File: src/rtl/hps_emif_pkg.sv
// Shared types for the HPS EMIF bring-up sequencer: per-channel state codes and field widths.
package hps_emif_pkg;
  localparam int STATE_W = 3;
  localparam int RETRY_W = 4;

  typedef enum logic [STATE_W-1:0] {
    ST_IDLE   = 3'd0,
    ST_HOLD   = 3'd1,
    ST_WAIT   = 3'd2,
    ST_READY  = 3'd3,
    ST_RETRY  = 3'd4,
    ST_FAILED = 3'd5
  } ch_state_e;
endpackage

File: src/rtl/hps_emif_ch_seq.sv
// One EMIF channel: cal status synchronisers, bring-up FSM, reset-hold counter,
// calibration timer and retry counter.
module hps_emif_ch_seq
  import hps_emif_pkg::*;
#(
  parameter int RST_HOLD_CYC    = 16,
  parameter int CAL_TIMEOUT_CYC = 1048576,
  parameter int RETRY_MAX       = 3,
  parameter int SYNC_STAGES     = 2
) (
  input  logic               hps_osc_clk,
  input  logic               reset_n,
  input  logic               enable,
  input  logic               cal_success,
  input  logic               cal_fail,
  output logic               emif_rst_n,
  output logic               user_rst_n,
  output ch_state_e          state,
  output logic [RETRY_W-1:0] retries
);
  localparam int HOLD_W = $clog2(RST_HOLD_CYC + 1);
  localparam int TMR_W  = $clog2(CAL_TIMEOUT_CYC);
  localparam logic [HOLD_W-1:0]  HOLD_LAST = HOLD_W'(RST_HOLD_CYC - 1);
  localparam logic [TMR_W-1:0]   TMR_LAST  = TMR_W'(CAL_TIMEOUT_CYC - 1);
  localparam logic [RETRY_W-1:0] RETRY_LIM = RETRY_W'(RETRY_MAX);

  logic [SYNC_STAGES-1:0] succ_sync, fail_sync;
  logic [HOLD_W-1:0]      hold_cnt;
  logic [TMR_W-1:0]       tmr;
  logic                   s_ok, s_fail;

  assign s_ok   = succ_sync[SYNC_STAGES-1];
  assign s_fail = fail_sync[SYNC_STAGES-1];

  always_ff @(posedge hps_osc_clk or negedge reset_n) begin
    if (!reset_n) begin
      succ_sync <= '0;
      fail_sync <= '0;
    end else begin
      succ_sync <= {succ_sync[SYNC_STAGES-2:0], cal_success};
      fail_sync <= {fail_sync[SYNC_STAGES-2:0], cal_fail};
    end
  end

  always_ff @(posedge hps_osc_clk or negedge reset_n) begin
    if (!reset_n) begin
      state      <= ST_IDLE;
      emif_rst_n <= 1'b0;
      user_rst_n <= 1'b0;
      hold_cnt   <= '0;
      tmr        <= '0;
      retries    <= '0;
    end else if (!enable) begin
      state      <= ST_IDLE;
      emif_rst_n <= 1'b0;
      user_rst_n <= 1'b0;
      hold_cnt   <= '0;
      tmr        <= '0;
      retries    <= '0;
    end else begin
      case (state)
        ST_IDLE: begin
          state      <= ST_HOLD;
          retries    <= '0;
          hold_cnt   <= '0;
          emif_rst_n <= 1'b0;
          user_rst_n <= 1'b0;
        end
        ST_HOLD: begin
          if (hold_cnt == HOLD_LAST) begin
            state      <= ST_WAIT;
            emif_rst_n <= 1'b1;
            tmr        <= '0;
          end else begin
            hold_cnt <= hold_cnt + HOLD_W'(1);
          end
        end
        // A fail report outranks a simultaneous success report.
        ST_WAIT: begin
          if (s_fail) begin
            state <= ST_RETRY;
          end else if (s_ok) begin
            state      <= ST_READY;
            user_rst_n <= 1'b1;
          end else if (tmr == TMR_LAST) begin
            state <= ST_RETRY;
          end else begin
            tmr <= tmr + TMR_W'(1);
          end
        end
        ST_READY: begin
          if (s_fail || !s_ok) begin
            state      <= ST_RETRY;
            user_rst_n <= 1'b0;
          end
        end
        ST_RETRY: begin
          emif_rst_n <= 1'b0;
          user_rst_n <= 1'b0;
          if (retries < RETRY_LIM) begin
            retries  <= retries + RETRY_W'(1);
            hold_cnt <= '0;
            state    <= ST_HOLD;
          end else begin
            state <= ST_FAILED;
          end
        end
        ST_FAILED: begin
          emif_rst_n <= 1'b0;
          user_rst_n <= 1'b0;
        end
        default: begin
          state      <= ST_IDLE;
          emif_rst_n <= 1'b0;
          user_rst_n <= 1'b0;
        end
      endcase
    end
  end
endmodule

File: src/rtl/hps_emif_bringup_seq.sv
// HPS EMIF bring-up sequencer: NUM_CH independent channel sequencers plus
// registered aggregate ready/fail status.
module hps_emif_bringup_seq
  import hps_emif_pkg::*;
#(
  parameter int NUM_CH          = 2,
  parameter int RST_HOLD_CYC    = 16,
  parameter int CAL_TIMEOUT_CYC = 1048576,
  parameter int RETRY_MAX       = 3,
  parameter int SYNC_STAGES     = 2
) (
  input  logic                        hps_osc_clk,
  input  logic                        reset_n,
  input  logic [NUM_CH-1:0]           ch_enable,
  input  logic [NUM_CH-1:0]           cal_success,
  input  logic [NUM_CH-1:0]           cal_fail,
  output logic [NUM_CH-1:0]           emif_rst_n,
  output logic [NUM_CH-1:0]           user_rst_n,
  output logic [STATE_W*NUM_CH-1:0]   ch_state,
  output logic [RETRY_W*NUM_CH-1:0]   ch_retries,
  output logic                        all_ready,
  output logic                        fail_any
);
  ch_state_e         st [NUM_CH];
  logic [NUM_CH-1:0] rdy, fld;

  for (genvar i = 0; i < NUM_CH; i++) begin : g_ch
    hps_emif_ch_seq #(
      .RST_HOLD_CYC    (RST_HOLD_CYC),
      .CAL_TIMEOUT_CYC (CAL_TIMEOUT_CYC),
      .RETRY_MAX       (RETRY_MAX),
      .SYNC_STAGES     (SYNC_STAGES)
    ) u_ch (
      .hps_osc_clk (hps_osc_clk),
      .reset_n     (reset_n),
      .enable      (ch_enable[i]),
      .cal_success (cal_success[i]),
      .cal_fail    (cal_fail[i]),
      .emif_rst_n  (emif_rst_n[i]),
      .user_rst_n  (user_rst_n[i]),
      .state       (st[i]),
      .retries     (ch_retries[i*RETRY_W +: RETRY_W])
    );
    assign ch_state[i*STATE_W +: STATE_W] = st[i];
    assign rdy[i] = (st[i] == ST_READY);
    assign fld[i] = (st[i] == ST_FAILED);
  end

  // Disabled channels count as ready so they do not block the AND-reduction.
  always_ff @(posedge hps_osc_clk or negedge reset_n) begin
    if (!reset_n) begin
      all_ready <= 1'b0;
      fail_any  <= 1'b0;
    end else begin
      all_ready <= (|ch_enable) && (&(rdy | ~ch_enable));
      fail_any  <= |(fld & ch_enable);
    end
  end
endmodule

File: config.mk
export PLATFORM = asap7
export DESIGN_NAME = hps_emif_bringup_seq
export DESIGN_NICKNAME = d
export VERILOG_FILES = /design/src/rtl/hps_emif_pkg.sv /design/src/rtl/hps_emif_ch_seq.sv /design/src/rtl/hps_emif_bringup_seq.sv
export SDC_FILE = /design/constraint.sdc
export NUM_CORES = 1
export LEC_CHECK = 0
export ABC_CLOCK_PERIOD_IN_PS = 310
export CAP_MARGIN = 20
export CORE_MARGIN = 2
export CORE_UTILIZATION = 57
export CORNER = TC
export DETAILED_ROUTE_END_ITERATION = 16
export DONT_BUFFER_PORTS = 1
export HOLD_SLACK_MARGIN = 12.0
export PLACE_DENSITY = 0.82
export SYNTH_ARGS = -nofsm -noshare
export SYNTH_HDL_FRONTEND = slang
export SYNTH_HIERARCHICAL = 1
export SYNTH_MINIMUM_KEEP_SIZE = 0
export SYNTH_SLANG_ARGS = --single-unit
File: constraint.sdc
# times in ps, capacitances in fF
create_clock -name hps_osc_clk -period 310 [get_ports hps_osc_clk]
set_clock_uncertainty 15 [all_clocks]
set_input_delay 31 -clock hps_osc_clk [delete_from_list [all_inputs] [get_ports hps_osc_clk]]
set_output_delay 31 -clock hps_osc_clk [all_outputs]
set_load 3 [all_outputs]
Word level (Yosys, flattened, before mapping)
Index checks and enable logic that the tools add are counted.
- add/sub/neg operators: 6
- magnitude comparators: 2
- equality and inequality tests: 44
- mux-type cells: 58
- bitwise gates (word level): 3
- reductions and logical operators: 24
- operator list (kind ; count):
    20-bit 2-to-1 mux ; 10
    20-bit one-hot mux with 2 select lines ; 2
    3-bit 2-to-1 mux ; 14
    20-bit by 1-bit adder with 20-bit output (second input constant) ; 2
    20-bit == test (second input constant) ; 2
    3-bit one-hot mux with 6 select lines ; 2
    5-bit 2-to-1 mux ; 6
    5-bit one-hot mux with 3 select lines ; 2
    3-bit by 2-bit inequality test with 1-bit output (second input constant) ; 8
    3-bit inequality test (second input constant) ; 8
    4-bit 2-to-1 mux ; 4
    4-bit one-hot mux with 2 select lines ; 2
    4-bit AND reduction ; 4
    3-bit by 2-bit == test with 1-bit output (second input constant) ; 4
    3-bit == test (second input constant) ; 4
    1-bit 2-to-1 mux ; 12
    2-bit inequality test (second input constant) ; 6
    3-bit by 1-bit inequality test with 1-bit output (second input constant) ; 4
    5-bit by 1-bit adder with 5-bit output (second input constant) ; 2
    5-bit by 4-bit == test with 1-bit output (second input constant) ; 2
    5-bit by 2-bit inequality test with 1-bit output (second input constant) ; 2
    2-bit AND reduction ; 5
    5-bit AND reduction ; 2
    4-bit by 1-bit adder with 4-bit output (second input constant) ; 2
    other kinds (14) ; 26
- register bits after elaboration: 78
- input bits: 8
- output and inout port bits: 20
- logic and storage cells: 155

Depth between registers and ports, before layout
Gate-level depths: netlist of run 1.
- depth after elaboration: 6
- gate-level depth with buffers: 8

Modules after synthesis
Netlist of run 1, hierarchy kept.
- modules (own cells, without submodules) (module ; times used ; cells each ; area an instance (um2)):
    hps_emif_ch_seq at g_ch[1].u_ch ; 1 ; 228 ; 33.140
    hps_emif_ch_seq at g_ch[0].u_ch ; 1 ; 230 ; 32.455
    hps_emif_bringup_seq ; 1 ; 17 ; 1.866

Worst setup path after synthesis of run 1
No wires, ideal clock.
- path kind: register to register
- from: register g_ch[0].u_ch.tmr[13]
- to: register g_ch[0].u_ch.tmr[8]
- setup time: 20.5 ps
- data arrival time: 313.1 ps
- data required time: 274.5 ps
- setup slack: -38.6 ps
- stages on the path, launching flop included: 8
- buffers on the path: 2
- period minus slack after synthesis: 348.6 ps
- path through: DFFASRHQNx1 OR4x1 OR4x1 OA211x2 BUFx6f OAI21x1 BUFx6f AO221x2
- word-level cells in the longest chain between the ends: 3
- ends and longest elaborated chain (element ; line ; RTL):
    start, declared ; hps_emif_ch_seq.sv:29 ; logic [TMR_W-1:0] tmr;
    start signal, assigned ; hps_emif_ch_seq.sv:88 ; tmr <= tmr + TMR_W'(1);
    20-bit == test ; hps_emif_ch_seq.sv:85 ; end else if (tmr == TMR_LAST) begin
    3-bit inequality test (no source line) ; -- ;
    5-bit AND reduction (no source line) ; -- ;
No other way between the ends.
A chain may end at the register's enable or synchronous reset.

Worst setup path in the final report of run 1
- from: register g_ch[0].u_ch.tmr[9]
- to: register g_ch[0].u_ch.tmr[15]
- word-level cells in the longest chain between the ends: 6
- ends and longest elaborated chain (element ; line ; RTL):
    20-bit by 1-bit adder with 20-bit output ; hps_emif_ch_seq.sv:88 ;
    20-bit 2-to-1 mux ; hps_emif_ch_seq.sv:85 ;
    20-bit 2-to-1 mux ; hps_emif_ch_seq.sv:82 ; end else if (s_ok) begin
    20-bit 2-to-1 mux ; hps_emif_ch_seq.sv:80 ; if (s_fail) begin
    20-bit one-hot mux with 2 select lines ; hps_emif_ch_seq.sv:61 ; case (state)
    20-bit 2-to-1 mux ; hps_emif_ch_seq.sv:53 ; end else if (!enable) begin
Parallel ways exist; a longest one is shown, timed or not. The select of a mux whose other input is x is not followed.

==> results of run 1 <==
-- cell families after synthesis --
logic type               count (synthesis)
adder cells (fa/ha/maj)                  2
flip-flops                              78
XOR/XNOR                                 1
AND/OR/NAND/NOR                        176
buffers and inverters                   92
other                                    3
AO/OA/AOI/OAI                          123
-- layout by cell type, fill, tap and decap left out, drive strengths merged --
cell / count
OR2: 6
DFFASRHQN: 78
OAI22: 9
OA21: 9
TIEHI: 78
AND3: 21
NAND3: 1
AO31: 2
XNOR2: 1
AO211: 1
AOI22: 3
NOR2: 23
MAJ: 2
OA22: 4
OR5: 3
INV: 71
AOI21: 21
AOI211: 3
AO21: 23
AND4: 19
OR3: 23
OA211: 20
AO221: 16
AND2: 22
AOI221: 1
BUF: 118
AND5: 2
NAND2: 27
NOR3: 4
OAI21: 3
AO32: 5
OR4: 25
OA31: 3
-- power by group through the flow --
stage / registers [mW] / clock network, mW / logic [mW]
2_1_floorplan: 0.251 / 0 / 0.265
3_3_place_gp: 0.251 / 0 / 0.319
3_5_place_dp: 0.252 / 0 / 0.324
4_1_cts: 0.246 / 0.194 / 0.342
5_1_grt: 0.248 / 0.204 / 0.361
6_report: 0.246 / 0.192 / 0.345
-- registers in the layout (all words and copies together) (netlist names) --
name and cells:
g_ch.u_ch/succ_sync 4, g_ch.u_ch/tmr 40, all_ready 1, g_ch.u_ch/state 6
g_ch.u_ch/user_rst_n 2, g_ch.u_ch/hold_cnt 10, g_ch.u_ch/fail_sync 4, g_ch.u_ch/emif_rst_n 2
fail_any 1, g_ch.u_ch/retries 8
-- worst paths after layout --
| check | endpoint | from | slack [ps] | depth (start not counted) |
|---|---|---|---|---|
| hold / removal | g_ch[0].u_ch/user_rst_n | ch_enable[0] | 19 | 4 |
| setup reg to reg | g_ch[0].u_ch/tmr[15] | g_ch[0].u_ch/tmr[9] | 5 | 6 |
| hold reg to reg | g_ch[1].u_ch/fail_sync[1] | g_ch[1].u_ch/fail_sync[0] | 32 | 1 |
| max in group asynchronous | g_ch[0].u_ch/tmr[2] | reset_n | 208 | 5 |
| min in group asynchronous | g_ch[1].u_ch/tmr[14] | reset_n | 24 | 5 |
| setup / recovery | g_ch[0].u_ch/tmr[15] | g_ch[0].u_ch/tmr[9] | 5 | 6 |
-- final cells by class --
class	count	area (sq um)
repair buffers	104	9.04
tie cells	78	3.41
fillers	532	32.1
inverters	69	3.06
flip-flops and latches	78	29.6
well taps	78	2.27
multi-input cells	302	32.6
clock inverters	2	0.160
clock buffers	14	1.55
-- tightest hold or removal path: cells and delay by family --
kind | cells | cell delay (ps)
compound gates | 1 | 18
simple gates | 1 | 22
buf+inv | 2 | 42
-- per-stage QoR --
stage	area, sq um	instances	setup slack, ps	total power, mW
global placement	76.9	671	9.24	0.570
global route	81.6	725	-3.56	0.813
detailed placement	76.9	671	3.39	0.576
CTS	81.4	722	6.35	0.781
floorplan	70.8	550	-35.6	0.516
finish	81.6	725	4.75	0.783
-- repair_timing --
| action | CTS | global route |
|---|---|---|
| setup buffers | 2 | 2 |
| hold buffers | 33 | 1 |
| setup endpoints to repair | 1 | 19 |
| endpoints found under the hold margin | 116 | 2 |
| pin swaps | 1 | 3 |
-- routing by layer --
| metal | GRT usage (%) | vias up | wire length (um) | part of all wire (%) |
|---|---|---|---|---|
| M7 | 0 | - | 0 | 0 |
| M4 | 2.53 | 22 | 137 | 11 |
| M1 | - | 1955 | - | - |
| M6 | 0 | 0 | 0 | 0 |
| M5 | 1.50 | 0 | 18 | 1.4 |
| M3 | 15.5 | 325 | 695 | 54 |
| M2 | 14.9 | 2836 | 445 | 34 |
-- Yosys cell counts --
cell type,number
AND2x2,22
AND3x1,21
AND4x1,19
AND5x1,2
AO211x2,1
AO21x1,23
AO221x1,9
AO221x2,7
AO31x2,2
AO32x1,5
AOI211x1,3
AOI21x1,21
AOI221x1,1
AOI22x1,3
BUFx2,14
BUFx3,3
BUFx6f,6
DFFASRHQNx1,78
INVx1,67
INVx2,2
MAJx2,2
NAND2x1,27
NAND3x1,1
NOR2x1,23
NOR3x1,4
OA211x2,20
OA21x2,9
OA22x2,4
OA31x2,3
OAI21x1,3
OAI22x1,9
OR2x2,5
OR2x6,1
OR3x1,23
OR4x1,25
OR5x1,3
TIEHIx1,3
XNOR2x2,1
==> impl_results.html, run 1 <==
<table>
<tr><th>Metric</th><th>Value</th></tr>
<tr><th colspan="2">Detailed routing</th></tr>
<tr><td>Antenna-violating nets left</td><td>0</td></tr>
<tr><td>Via density per instance</td><td>7.09</td></tr>
<tr><td>Final routed wire length divided by cell count</td><td>1.79 um</td></tr>
<tr><td>Total number of vias</td><td>between 5000 and 6000</td></tr>
<tr><td>TritonRoute pass-1 iters</td><td>4</td></tr>
<tr><td># DRC</td><td>0</td></tr>
<tr><td>Total wire length</td><td>around 1300 um</td></tr>
<tr><td>Detailed Route Iter0 Violations</td><td>165</td></tr>
<tr><th colspan="2">Power and ir drop</th></tr>
<tr><td>Relative contribution of combinational cells to total power</td><td>between 40% and 50%</td></tr>
<tr><td>Register share of total power</td><td>around a third</td></tr>
<tr><td>Fraction of power spent switching nets</td><td>around 41%</td></tr>
<tr><td>Power per standard cell area</td><td>between 9000 and 10000 mW/mm^2</td></tr>
<tr><td>Highest ir drop seen on vdd</td><td>a little over 6000 uV</td></tr>
<tr><td>Leakage</td><td>just over 60 nW</td></tr>
<tr><td>Net switching power</td><td>~320 uW</td></tr>
<tr><td>Clock share of power</td><td>around a quarter</td></tr>
<tr><td>Cell Int Power</td><td>about 460 uW</td></tr>
<tr><th colspan="2">Final layout</th></tr>
<tr><td>Inserted Diodes</td><td>0</td></tr>
<tr><td>Area growth from synthesis to final layout</td><td>21.0%</td></tr>
<tr><td>Final net count</td><td>650</td></tr>
<tr><td>Final core utilization</td><td>between 70% and 80%</td></tr>
<tr><td>Fraction of final layout cells with drive strength greater than 1</td><td>between 30% and 40%</td></tr>
<tr><th colspan="2">Synthesis</th></tr>
<tr><td>Arithmetic-cell share of the synthesized area counting full adders, half adders and majority gates</td><td>0.389%</td></tr>
<tr><td>Yosys Warn Count</td><td>34</td></tr>
<tr><td>Netlist Area Pre-Place</td><td>just under 70 sq um</td></tr>
<tr><td>Complex-gate fraction of the synthesized area</td><td>23.0%</td></tr>
<tr><td>Number of library cell types mapped by synthesis</td><td>38</td></tr>
<tr><td>FF+latch count, synth</td><td>78</td></tr>
<tr><td>Area fraction in and, or, nand and nor cells after synthesis</td><td>about a quarter</td></tr>
<tr><td>Largest family of logic cells by synthesized area</td><td>simple AND/OR/NAND/NOR gates</td></tr>
<tr><td>Main area contributors after synthesis</td><td>DFFASRHQNx1 (44%), INVx1 (4.3%), OR4x1 (3.8%)</td></tr>
<tr><td>Synth top area share</td><td>between 40% and 50%</td></tr>
<tr><td>Synthesized-area fraction occupied by xor and xnor cells</td><td>less than 1%</td></tr>
<tr><td>Cell type contributing the most total cell area after synthesis</td><td>DFFASRHQNx1</td></tr>
<tr><td>Synthesized area per cell</td><td>0.142 sq um</td></tr>
<tr><td>Synth Instances</td><td>between 400 and 500</td></tr>
<tr><td>Sequential cell area fraction in the yosys report</td><td>a little over two fifths</td></tr>
<tr><th colspan="2">GRT</th></tr>
<tr><td>Maximum number of pins on one net before global-route repair</td><td>79</td></tr>
<tr><td>Wire length of the first global-routing pass</td><td>around 2200 um</td></tr>
<tr><td>Remaining global-route overflow</td><td>0</td></tr>
<tr><td>Via count of the first global-routing pass</td><td>between 4000 and 5000</td></tr>
<tr><td>Total GRT Usage</td><td>around 7.1%</td></tr>
<tr><th colspan="2">Timing</th></tr>
<tr><td>Max Fclk</td><td>between 3000 and 4000 MHz</td></tr>
<tr><td>Hold_ws</td><td>between 15 and 20 ps</td></tr>
<tr><td>Pins Over Slew Limit</td><td>0</td></tr>
<tr><td>Final worst-path cycle share</td><td>98.5%</td></tr>
<tr><td>Final hold vios</td><td>0</td></tr>
<tr><td>Setup total negative slack</td><td>0 ps</td></tr>
<tr><td>Worst slew pin tran</td><td>approximately 120 ps</td></tr>
<tr><td>Final setup fails</td><td>0</td></tr>
<tr><td>Fin crit period</td><td>305 ps</td></tr>
<tr><td>Unrepaired setup endpoints after global routing</td><td>yes</td></tr>
<tr><td>Max-slew headroom at the worst pin</td><td>around 61%</td></tr>
<tr><th colspan="2">Clock tree</th></tr>
<tr><td>CTS Sinks</td><td>78</td></tr>
<tr><td>TritonCTS clock tree</td><td>built</td></tr>
<tr><td>Number of buffers created by CTS</td><td>9</td></tr>
<tr><td>Clock root buffer</td><td>BUFx4</td></tr>
<tr><td>CTS HTree Levels</td><td>3</td></tr>
<tr><td>Clock transition at the register clock pins on the worst setup and hold paths after CTS</td><td>24 ps</td></tr>
<tr><td>Worst-case clock buffer depth</td><td>2</td></tr>
<tr><td>Clock network latency to the later pin of the worst-skew pair</td><td>roughly 63 ps</td></tr>
<tr><th colspan="2">Setup path</th></tr>
<tr><td>Required time at the endpoint of the critical path</td><td>341 ps</td></tr>
<tr><td>Slowest cell on crit path</td><td>DFFASRHQNx1</td></tr>
<tr><td>Buf/Inv on CP</td><td>1</td></tr>
<tr><td>Highest fanout seen on the critical path</td><td>17</td></tr>
<tr><td>Worst setup path class</td><td>reg -&gt; reg</td></tr>
<tr><td>Critical path arrival</td><td>336 ps</td></tr>
<tr><td>Endpoint type of the worst setup path</td><td>register</td></tr>
<tr><td>Startpoint class of the critical path</td><td>register</td></tr>
<tr><td>Highest cell delay on the worst timing path</td><td>69 ps</td></tr>
<tr><td>Category of cells accounting for the largest share of critical-path delay</td><td>compound AO/OA/AOI/OAI gates</td></tr>
<tr><td>Worst path cell trace</td><td>OR3x1 &gt; OR4x1 &gt; OA211x2 &gt; OAI21x1 &gt; BUFx6f &gt; AO221x2</td></tr>
<tr><th colspan="2">Floorplanning</th></tr>
<tr><td>Vert. Die Dim</td><td>~15 um</td></tr>
<tr><td>Standard cell core area</td><td>114 sq um</td></tr>
<tr><td>Floorplan die width</td><td>between 10 and 15 um</td></tr>
<tr><td>Total die area</td><td>221 sq um</td></tr>
<tr><td>Starting density of the core</td><td>59.3%</td></tr>
<tr><td>Ports</td><td>28</td></tr>
<tr><td>Number of cell rows</td><td>39</td></tr>
<tr><th colspan="2">Run status</th></tr>
<tr><td>Status</td><td>finished, final reports clean</td></tr>
<tr><th colspan="2">Placement</th></tr>
<tr><td>Final GP Congestion</td><td>~0.53</td></tr>
<tr><td>Port buffer count</td><td>0</td></tr>
<tr><td>DP Wirelength</td><td>around 930 um</td></tr>
<tr><th colspan="2">Min path</th></tr>
<tr><td>Hold Crit Class</td><td>in -&gt; reg</td></tr>
<tr><th colspan="2">Flow run</th></tr>
<tr><td>Count of maximum capacitance violations</td><td>0</td></tr>
</table>
Note: power is estimated with default switching activity, not from simulation.
==> inputs of run 2 (changes only) <==
--- a/config.mk
+++ b/config.mk
@@ -8,6 +8,8 @@
 export ABC_CLOCK_PERIOD_IN_PS = 310
 export CAP_MARGIN = 20
+export CELL_PAD_IN_SITES_DETAIL_PLACEMENT = 0
+export CELL_PAD_IN_SITES_GLOBAL_PLACEMENT = 1
 export CORE_MARGIN = 2
-export CORE_UTILIZATION = 57
+export CORE_UTILIZATION = 47
 export CORNER = TC
 export DETAILED_ROUTE_END_ITERATION = 16
--- a/constraint.sdc
+++ b/constraint.sdc
@@ -4,3 +4,3 @@
 set_input_delay 31 -clock hps_osc_clk [delete_from_list [all_inputs] [get_ports hps_osc_clk]]
 set_output_delay 31 -clock hps_osc_clk [all_outputs]
-set_load 3 [all_outputs]
+set_load 10 [all_outputs]
==> run 2 against run 1 <==
  * Cell area grew 1.1%
  * Routed wire length about the same
  * Clock power grew 3%
  * Critical path type unchanged
  * Cell count rose by 1.9%
  * Total power increased by 5.9%
  * First-iteration DRC count up 13%
  * Worst setup slack gained 0.13 ps
==> impl_results.html, run 2 (synthesized netlist as in run 1, its figures left out) <==
<table>
<tr><th>Metric</th><th>Value</th></tr>
<tr><th colspan="2">Final layout</th></tr>
<tr><td>Top reg by flops</td><td>g_ch.u_ch/tmr</td></tr>
<tr><td>Most used cells in the layout excluding fill and tap cells</td><td>DFFASRHQNx1 (78), TIEHIx1 (78), BUFx3 (74), INVx1 (62), BUFx2 (33)</td></tr>
<tr><td>Fraction of final layout cells with drive strength greater than 1</td><td>32.2% (+1.2 points)</td></tr>
<tr><td>Multi-input gate area in the final layout</td><td>32.6 sq um (unchanged)</td></tr>
<tr><td>Largest registers ranked by flip-flop count</td><td>g_ch.u_ch/tmr (40), g_ch.u_ch/hold_cnt (10), g_ch.u_ch/retries (8)</td></tr>
<tr><td>Post-Layout Inst Area</td><td>82.5 sq um (+1.1%)</td></tr>
<tr><td>Filler cells</td><td>724 (+36%)</td></tr>
<tr><td>Number of cells in the finished layout apart from fillers</td><td>739 (+1.9%)</td></tr>
<tr><td>Inserted Diodes</td><td>0 (unchanged)</td></tr>
<tr><td>Area growth from synthesis to final layout</td><td>22.3%</td></tr>
<tr><td>Total area of sequential cells</td><td>29.6 sq um (unchanged)</td></tr>
<tr><td>Final net count</td><td>657 (+1.1%)</td></tr>
<tr><td>Flip-flop count of the largest register after layout</td><td>40 (unchanged)</td></tr>
<tr><th colspan="2">Clock tree</th></tr>
<tr><td>TritonCTS clock tree</td><td>built</td></tr>
<tr><td>Worst-case clock buffer depth</td><td>2 (unchanged)</td></tr>
<tr><td>CTS Sinks</td><td>78 (unchanged)</td></tr>
<tr><td>Clock network latency to the later pin of the worst-skew pair</td><td>66 ps (+2 ps)</td></tr>
<tr><td>Clock transition at the register clock pins on the worst setup and hold paths after CTS</td><td>24 ps (about the same)</td></tr>
<tr><td>Clock root buffer</td><td>BUFx4</td></tr>
<tr><td>Number of buffers created by CTS</td><td>9 (unchanged)</td></tr>
<tr><td>CTS HTree Levels</td><td>3 (unchanged)</td></tr>
<tr><th colspan="2">Detailed routing</th></tr>
<tr><td>Antenna-violating nets left</td><td>0 (unchanged)</td></tr>
<tr><td># DRC</td><td>0 (unchanged)</td></tr>
<tr><td>Detailed Route Iter0 Violations</td><td>186 (+13%)</td></tr>
<tr><td>TritonRoute pass-1 iters</td><td>4 (unchanged)</td></tr>
<tr><td>Total number of vias</td><td>5154 (+0.31%)</td></tr>
<tr><td>Final routed wire length divided by cell count</td><td>1.76 um (-1.8%)</td></tr>
<tr><td>Via density per instance</td><td>6.97 (-1.6%)</td></tr>
<tr><td>Total wire length</td><td>1300 um (about the same)</td></tr>
<tr><th colspan="2">Timing</th></tr>
<tr><td>Fin crit period</td><td>305 ps (-0.125 ps)</td></tr>
<tr><td>Worst slew pin tran</td><td>121 ps (-3.24 ps)</td></tr>
<tr><td>Final hold vios</td><td>0 (unchanged)</td></tr>
<tr><td>Final setup fails</td><td>0 (unchanged)</td></tr>
<tr><td>Unrepaired setup endpoints after global routing</td><td>yes</td></tr>
<tr><td>Setup total negative slack</td><td>0 ps (unchanged)</td></tr>
<tr><td>Final worst setup slack</td><td>4.87 ps (+0.125 ps)</td></tr>
<tr><td>Final worst-path cycle share</td><td>98.4% (about the same)</td></tr>
<tr><td>Pins Over Slew Limit</td><td>0 (unchanged)</td></tr>
<tr><td>Max Fclk</td><td>3280 MHz (about the same)</td></tr>
<tr><td>Max-slew headroom at the worst pin</td><td>62.2% (+1.0 points)</td></tr>
<tr><th colspan="2">Floorplanning</th></tr>
<tr><td>Starting density of the core</td><td>48.9% (-10 points)</td></tr>
<tr><td>Total die area</td><td>255 sq um (+15%)</td></tr>
<tr><td>Floorplan die width</td><td>16.0 um (+7.4%)</td></tr>
<tr><td>Ports</td><td>28 (unchanged)</td></tr>
<tr><td>Number of cell rows</td><td>43 (+10%)</td></tr>
<tr><td>Standard cell core area</td><td>138 sq um (+21%)</td></tr>
<tr><td>Vert. Die Dim</td><td>16.0 um (+7.4%)</td></tr>
<tr><th colspan="2">Placement</th></tr>
<tr><td>Cell count after placement</td><td>690 (+2.8%)</td></tr>
<tr><td>Final GP Congestion</td><td>0.511 (-4.4%)</td></tr>
<tr><td>Placed Area</td><td>78.1 sq um (+1.6%)</td></tr>
<tr><td>DP Wirelength</td><td>928 um (+0.18%)</td></tr>
<tr><td>Post-Place Setup Slack</td><td>7.77 ps (+4.38 ps)</td></tr>
<tr><td>Port buffer count</td><td>0 (unchanged)</td></tr>
<tr><th colspan="2">Power and ir drop</th></tr>
<tr><td>Power per standard cell area</td><td>10000 mW/mm^2 (+4.7%)</td></tr>
<tr><td>Highest ir drop seen on vdd</td><td>4700 uV (-22%)</td></tr>
<tr><td>Leakage</td><td>62.0 nW (+2.3%)</td></tr>
<tr><th colspan="2">Flow run</th></tr>
<tr><td>Count of maximum capacitance violations</td><td>0 (unchanged)</td></tr>
<tr><th colspan="2">GRT</th></tr>
<tr><td>Total GRT Usage</td><td>6.20% (-0.91 points)</td></tr>
<tr><td>Remaining global-route overflow</td><td>0 (unchanged)</td></tr>
<tr><td>Via count of the first global-routing pass</td><td>4649 (-3.1%)</td></tr>
<tr><td>Maximum number of pins on one net before global-route repair</td><td>79 (unchanged)</td></tr>
<tr><td>Wire length of the first global-routing pass</td><td>2150 um (-0.56%)</td></tr>
<tr><th colspan="2">Run status</th></tr>
<tr><td>Status</td><td>finished, final reports clean</td></tr>
<tr><th colspan="2">Setup path</th></tr>
<tr><td>Required time at the endpoint of the critical path</td><td>342 ps (+2 ps)</td></tr>
<tr><td>Highest fanout seen on the critical path</td><td>17 (unchanged)</td></tr>
<tr><td>Worst setup path class</td><td>reg -&gt; reg</td></tr>
<tr><td>Critical path arrival</td><td>337 ps (about the same)</td></tr>
<tr><td>Startpoint class of the critical path</td><td>register</td></tr>
<tr><td>Endpoint type of the worst setup path</td><td>register</td></tr>
<tr><th colspan="2">Min path</th></tr>
<tr><td>Hold Crit Class</td><td>in -&gt; reg</td></tr>
</table>
## run 2: critical path: stages (launching register included)
cell and delay (ps):
DFFASRHQNx1 64, OR4x1 46, OR4x1 41, OA211x2 39, OAI21x1 18, BUFx6f 26, AO221x2 34
## run 2: per-stage QoR
stage	total power, mW	hold slack, ps	util [%]
4_1_cts	0.832	12.8	59.8
3_3_place_gp	0.619	-1.84	56.6
6_report	0.829	18.4	59.8
2_1_floorplan	0.552	-5.16	-
3_5_place_dp	0.621	-2.16	56.6
5_1_grt	0.861	13.5	59.8
## run 2: worst paths after layout
check / startpoint / end / slack, ps / cells after the start
setup / recovery: g_ch[0].u_ch/tmr[15] / g_ch[0].u_ch/tmr[11] / 5 / 6
hold / removal: ch_enable[0] / g_ch[0].u_ch/user_rst_n / 18 / 4
setup reg to reg: g_ch[0].u_ch/tmr[15] / g_ch[0].u_ch/tmr[11] / 5 / 6
hold reg to reg: g_ch[0].u_ch/fail_sync[0] / g_ch[0].u_ch/fail_sync[1] / 32 / 1
max in group asynchronous: reset_n / g_ch[0].u_ch/hold_cnt[1] / 209 / 5
min in group asynchronous: reset_n / g_ch[1].u_ch/tmr[16] / 25 / 5
## run 2: what timing repair did
item,4_1_cts,5_1_grt
setup endpoints to repair,0,2
hold buffers,33,1
setup buffers,0,0
endpoints found under the hold margin,118,10
## run 2: area by class of cell
| cell class | count | area share, % |
|---|---|---|
| tie cells | 78 | 4.14 |
| clock inverters | 2 | 0.194 |
| flip-flops and latches | 78 | 35.8 |
| inverters | 69 | 3.80 |
| repair buffers | 111 | 11.6 |
| clock buffers | 13 | 1.91 |
| well taps | 86 | 3.04 |
| multi-input cells | 302 | 39.5 |
## run 2: power by group
group	switching (mW)	leakage, nW	internal [mW]
Combinational	0.230	48.3	0.157
Sequential	0.0218	11.5	0.223
Clock	0.101	2.17	0.0957
Total	0.353	62.0	0.475
## run 2: layer usage
| layer | GRT usage [%] | vias up | wire, um |
|---|---|---|---|
| M7 | 0 | - | 0 |
| M6 | 0 | 0 | 0 |
| M5 | 1.26 | 0 | 22 |
| M3 | 13.0 | 278 | 685 |
| M1 | - | 1968 | - |
| M4 | 2.19 | 31 | 117 |
| M2 | 13.6 | 2877 | 471 |
==> inputs of run 3 (changes only) <==
- GPL_TIMING_DRIVEN: not set -> 0
- SKIP_CTS_REPAIR_TIMING: not set -> 1
==> run 3 against run 2 <==
  * The run now ends with setup timing unresolved
  * Largest power group unchanged
  * Register-to-register slack lost 36 ps
  * Global-route usage fell by 0.33 points
  * Die area unchanged
  * Via count rose by 1.1%
==> impl_results.html, run 3 (synthesized netlist as in run 1, its figures left out) <==
<table>
<tr><th>Metric</th><th>Value</th></tr>
<tr><th colspan="2">Run status</th></tr>
<tr><td>Status</td><td>finished, violations left</td></tr>
<tr><td>Violations in the final reports</td><td>setup timing</td></tr>
<tr><th colspan="2">Timing</th></tr>
<tr><td>Worst slew pin tran</td><td>125 ps (+3.69 ps)</td></tr>
<tr><td>Final worst-path cycle share</td><td>110% (+12 points)</td></tr>
<tr><td>Fin crit period</td><td>342 ps (+36.5 ps)</td></tr>
<tr><td>Pins Over Slew Limit</td><td>0 (unchanged)</td></tr>
<tr><td>Max-slew headroom at the worst pin</td><td>61.1% (-1.2 points)</td></tr>
<tr><td>Hold_ws</td><td>16.6 ps (-1.79 ps)</td></tr>
<tr><td>Final setup fails</td><td>37 (+37)</td></tr>
<tr><td>Final hold vios</td><td>0 (unchanged)</td></tr>
<tr><td>Setup total negative slack</td><td>-591 ps (-591 ps)</td></tr>
<tr><td>Unrepaired setup endpoints after global routing</td><td>yes</td></tr>
<tr><td>Max Fclk</td><td>2930 MHz (-11%)</td></tr>
<tr><td>Final worst setup slack</td><td>-31.6 ps (-36.5 ps)</td></tr>
<tr><th colspan="2">Clock tree</th></tr>
<tr><td>Worst-case clock buffer depth</td><td>2 (unchanged)</td></tr>
<tr><td>Clock transition at the register clock pins on the worst setup and hold paths after CTS</td><td>27 ps (+4 ps)</td></tr>
<tr><td>TritonCTS clock tree</td><td>built</td></tr>
<tr><td>CTS Sinks</td><td>78 (unchanged)</td></tr>
<tr><td>CTS HTree Levels</td><td>3 (unchanged)</td></tr>
<tr><td>Clock network latency to the later pin of the worst-skew pair</td><td>65 ps (about the same)</td></tr>
<tr><td>Clock root buffer</td><td>BUFx4</td></tr>
<tr><td>Number of buffers created by CTS</td><td>9 (unchanged)</td></tr>
<tr><th colspan="2">Placement</th></tr>
<tr><td>Final GP Congestion</td><td>0.515 (+0.72%)</td></tr>
<tr><td>Placed Area</td><td>73.3 sq um (-6.1%)</td></tr>
<tr><td>DP Wirelength</td><td>887 um (-4.4%)</td></tr>
<tr><td>Port buffer count</td><td>0 (unchanged)</td></tr>
<tr><td>Post-Place Setup Slack</td><td>-60.8 ps (-68.6 ps)</td></tr>
<tr><td>Cell count after placement</td><td>636 (-7.8%)</td></tr>
<tr><th colspan="2">Setup path</th></tr>
<tr><td>Setup slack on the worst flop-to-flop path</td><td>-32 ps (-36 ps)</td></tr>
<tr><td>Slowest cell on crit path</td><td>DFFASRHQNx1</td></tr>
<tr><td>Worst path cell trace</td><td>OR4x1 &gt; OR4x1 &gt; OA211x2 &gt; BUFx6f &gt; OAI21x1 &gt; BUFx3 &gt; AO221x1</td></tr>
<tr><td>Category of cells accounting for the largest share of critical-path delay</td><td>simple AND/OR/NAND/NOR gates</td></tr>
<tr><td>Startpoint class of the critical path</td><td>register</td></tr>
<tr><td>Highest fanout seen on the critical path</td><td>7 (-10)</td></tr>
<tr><td>Required time at the endpoint of the critical path</td><td>340 ps (-2 ps)</td></tr>
<tr><td>Highest cell delay on the worst timing path</td><td>72 ps (+8 ps)</td></tr>
<tr><td>Worst setup path class</td><td>reg -&gt; reg</td></tr>
<tr><td>Cell repeated most along the worst path</td><td>OR4x1</td></tr>
<tr><td>Critical path arrival</td><td>372 ps (+35 ps)</td></tr>
<tr><td>Buf/Inv on CP</td><td>2 (+1)</td></tr>
<tr><td>Endpoint type of the worst setup path</td><td>register</td></tr>
<tr><th colspan="2">GRT</th></tr>
<tr><td>Via count of the first global-routing pass</td><td>4333 (-6.8%)</td></tr>
<tr><td>Remaining global-route overflow</td><td>0 (unchanged)</td></tr>
<tr><td>Maximum number of pins on one net before global-route repair</td><td>79 (unchanged)</td></tr>
<tr><td>Wire length of the first global-routing pass</td><td>2040 um (-5.2%)</td></tr>
<tr><td>Total GRT Usage</td><td>5.87% (-0.33 points)</td></tr>
<tr><th colspan="2">Detailed routing</th></tr>
<tr><td>TritonRoute pass-1 iters</td><td>4 (unchanged)</td></tr>
<tr><td>Via density per instance</td><td>6.93 (-0.66%)</td></tr>
<tr><td>Antenna-violating nets left</td><td>0 (unchanged)</td></tr>
<tr><td>Detailed Route Iter0 Violations</td><td>132 (-29%)</td></tr>
<tr><td># DRC</td><td>0 (unchanged)</td></tr>
<tr><td>Total wire length</td><td>1390 um (+7.2%)</td></tr>
<tr><td>Total number of vias</td><td>5210 (+1.1%)</td></tr>
<tr><td>Final routed wire length divided by cell count</td><td>1.85 um (+5.4%)</td></tr>
<tr><th colspan="2">Power and ir drop</th></tr>
<tr><td>Leakage</td><td>65.2 nW (+5.2%)</td></tr>
<tr><td>Highest ir drop seen on vdd</td><td>4370 uV (-6.9%)</td></tr>
<tr><td>Power per standard cell area</td><td>9870 mW/mm^2 (-1.8%)</td></tr>
<tr><td>Power consumption</td><td>830 uW (+0.16%)</td></tr>
<tr><th colspan="2">Final layout</th></tr>
<tr><td>Largest registers ranked by flip-flop count</td><td>g_ch.u_ch/tmr (40), g_ch.u_ch/hold_cnt (10), g_ch.u_ch/retries (8)</td></tr>
<tr><td>Total area of sequential cells</td><td>29.6 sq um (unchanged)</td></tr>
<tr><td>Inserted Diodes</td><td>0 (unchanged)</td></tr>
<tr><td>Number of cells in the finished layout apart from fillers</td><td>752 (+1.8%)</td></tr>
<tr><td>Flip-flop count of the largest register after layout</td><td>40 (unchanged)</td></tr>
<tr><td>Fraction of final layout cells with drive strength greater than 1</td><td>34.2% (+2.1 points)</td></tr>
<tr><td>Final core utilization</td><td>61.0% (+1.2 points)</td></tr>
<tr><td>Most used cells in the layout excluding fill and tap cells</td><td>DFFASRHQNx1 (78), TIEHIx1 (78), BUFx3 (66), INVx1 (62), BUFx2 (44)</td></tr>
<tr><td>Post-Layout Inst Area</td><td>84.1 sq um (+2.0%)</td></tr>
<tr><td>Filler cells</td><td>722 (-0.28%)</td></tr>
<tr><td>Top reg by flops</td><td>g_ch.u_ch/tmr</td></tr>
<tr><td>Area growth from synthesis to final layout</td><td>24.7%</td></tr>
<tr><td>Multi-input gate area in the final layout</td><td>32.7 sq um (+0.49%)</td></tr>
<tr><td>Final net count</td><td>670 (+2.0%)</td></tr>
<tr><th colspan="2">Flow run</th></tr>
<tr><td>Count of maximum capacitance violations</td><td>0 (unchanged)</td></tr>
<tr><th colspan="2">Floorplanning</th></tr>
<tr><td>Vert. Die Dim</td><td>16.0 um (unchanged)</td></tr>
<tr><td>Standard cell core area</td><td>138 sq um (unchanged)</td></tr>
<tr><td>Floorplan die width</td><td>16.0 um (unchanged)</td></tr>
<tr><td>Ports</td><td>28 (unchanged)</td></tr>
<tr><td>Total die area</td><td>255 sq um (unchanged)</td></tr>
<tr><td>Starting density of the core</td><td>48.9% (unchanged)</td></tr>
<tr><td>Number of cell rows</td><td>43 (unchanged)</td></tr>
<tr><th colspan="2">Min path</th></tr>
<tr><td>Hold Crit Class</td><td>in -&gt; reg</td></tr>
</table>
[run 3: path summary, 6_finish.rpt]
path,startpoint,to,cells after the start
setup / recovery,g_ch[0].u_ch/tmr[12],g_ch[0].u_ch/tmr[7],7
hold / removal,cal_fail[0],g_ch[0].u_ch/fail_sync[0],5
setup reg to reg,g_ch[0].u_ch/tmr[12],g_ch[0].u_ch/tmr[7],7
hold reg to reg,g_ch[0].u_ch/fail_sync[0],g_ch[0].u_ch/fail_sync[1],1
max in group asynchronous,reset_n,g_ch[0].u_ch/user_rst_n,5
min in group asynchronous,reset_n,g_ch[1].u_ch/tmr[3],5
[run 3: worst register-to-register path: stages (launching register included)]
cell	delay (ps)
DFFASRHQNx1	72
OR4x1	45
OR4x1	49
OA211x2	39
BUFx6f	22
OAI21x1	24
BUFx3	29
AO221x1	29
[run 3: where the power goes]
group,internal (mW),switching [mW]
Sequential,0.223,0.0219
Clock,0.0809,0.102
Combinational,0.160,0.242
[run 3: per-layer routing]
metal	global-route usage, %	vias to the layer above	wire, um
M7	0	-	0
M6	0	0	0
M5	1.76	0	30
M4	1.57	40	102
M3	12.0	278	734
M2	13.1	2898	523
M1	-	1994	-
[run 3: area by class of cell]
cell class	instances	area share, %
Tie cell	78	4.05
Clock inverter	3	0.277
Buffer	23	2.79
Clock buffer	12	1.59
Tap cell	86	2.98
Timing Repair inverter	1	0.104
Inverter	69	3.92
Multi-Input combinational cell	302	38.9
Sequential cell	78	35.1
Timing Repair Buffer	100	10.3
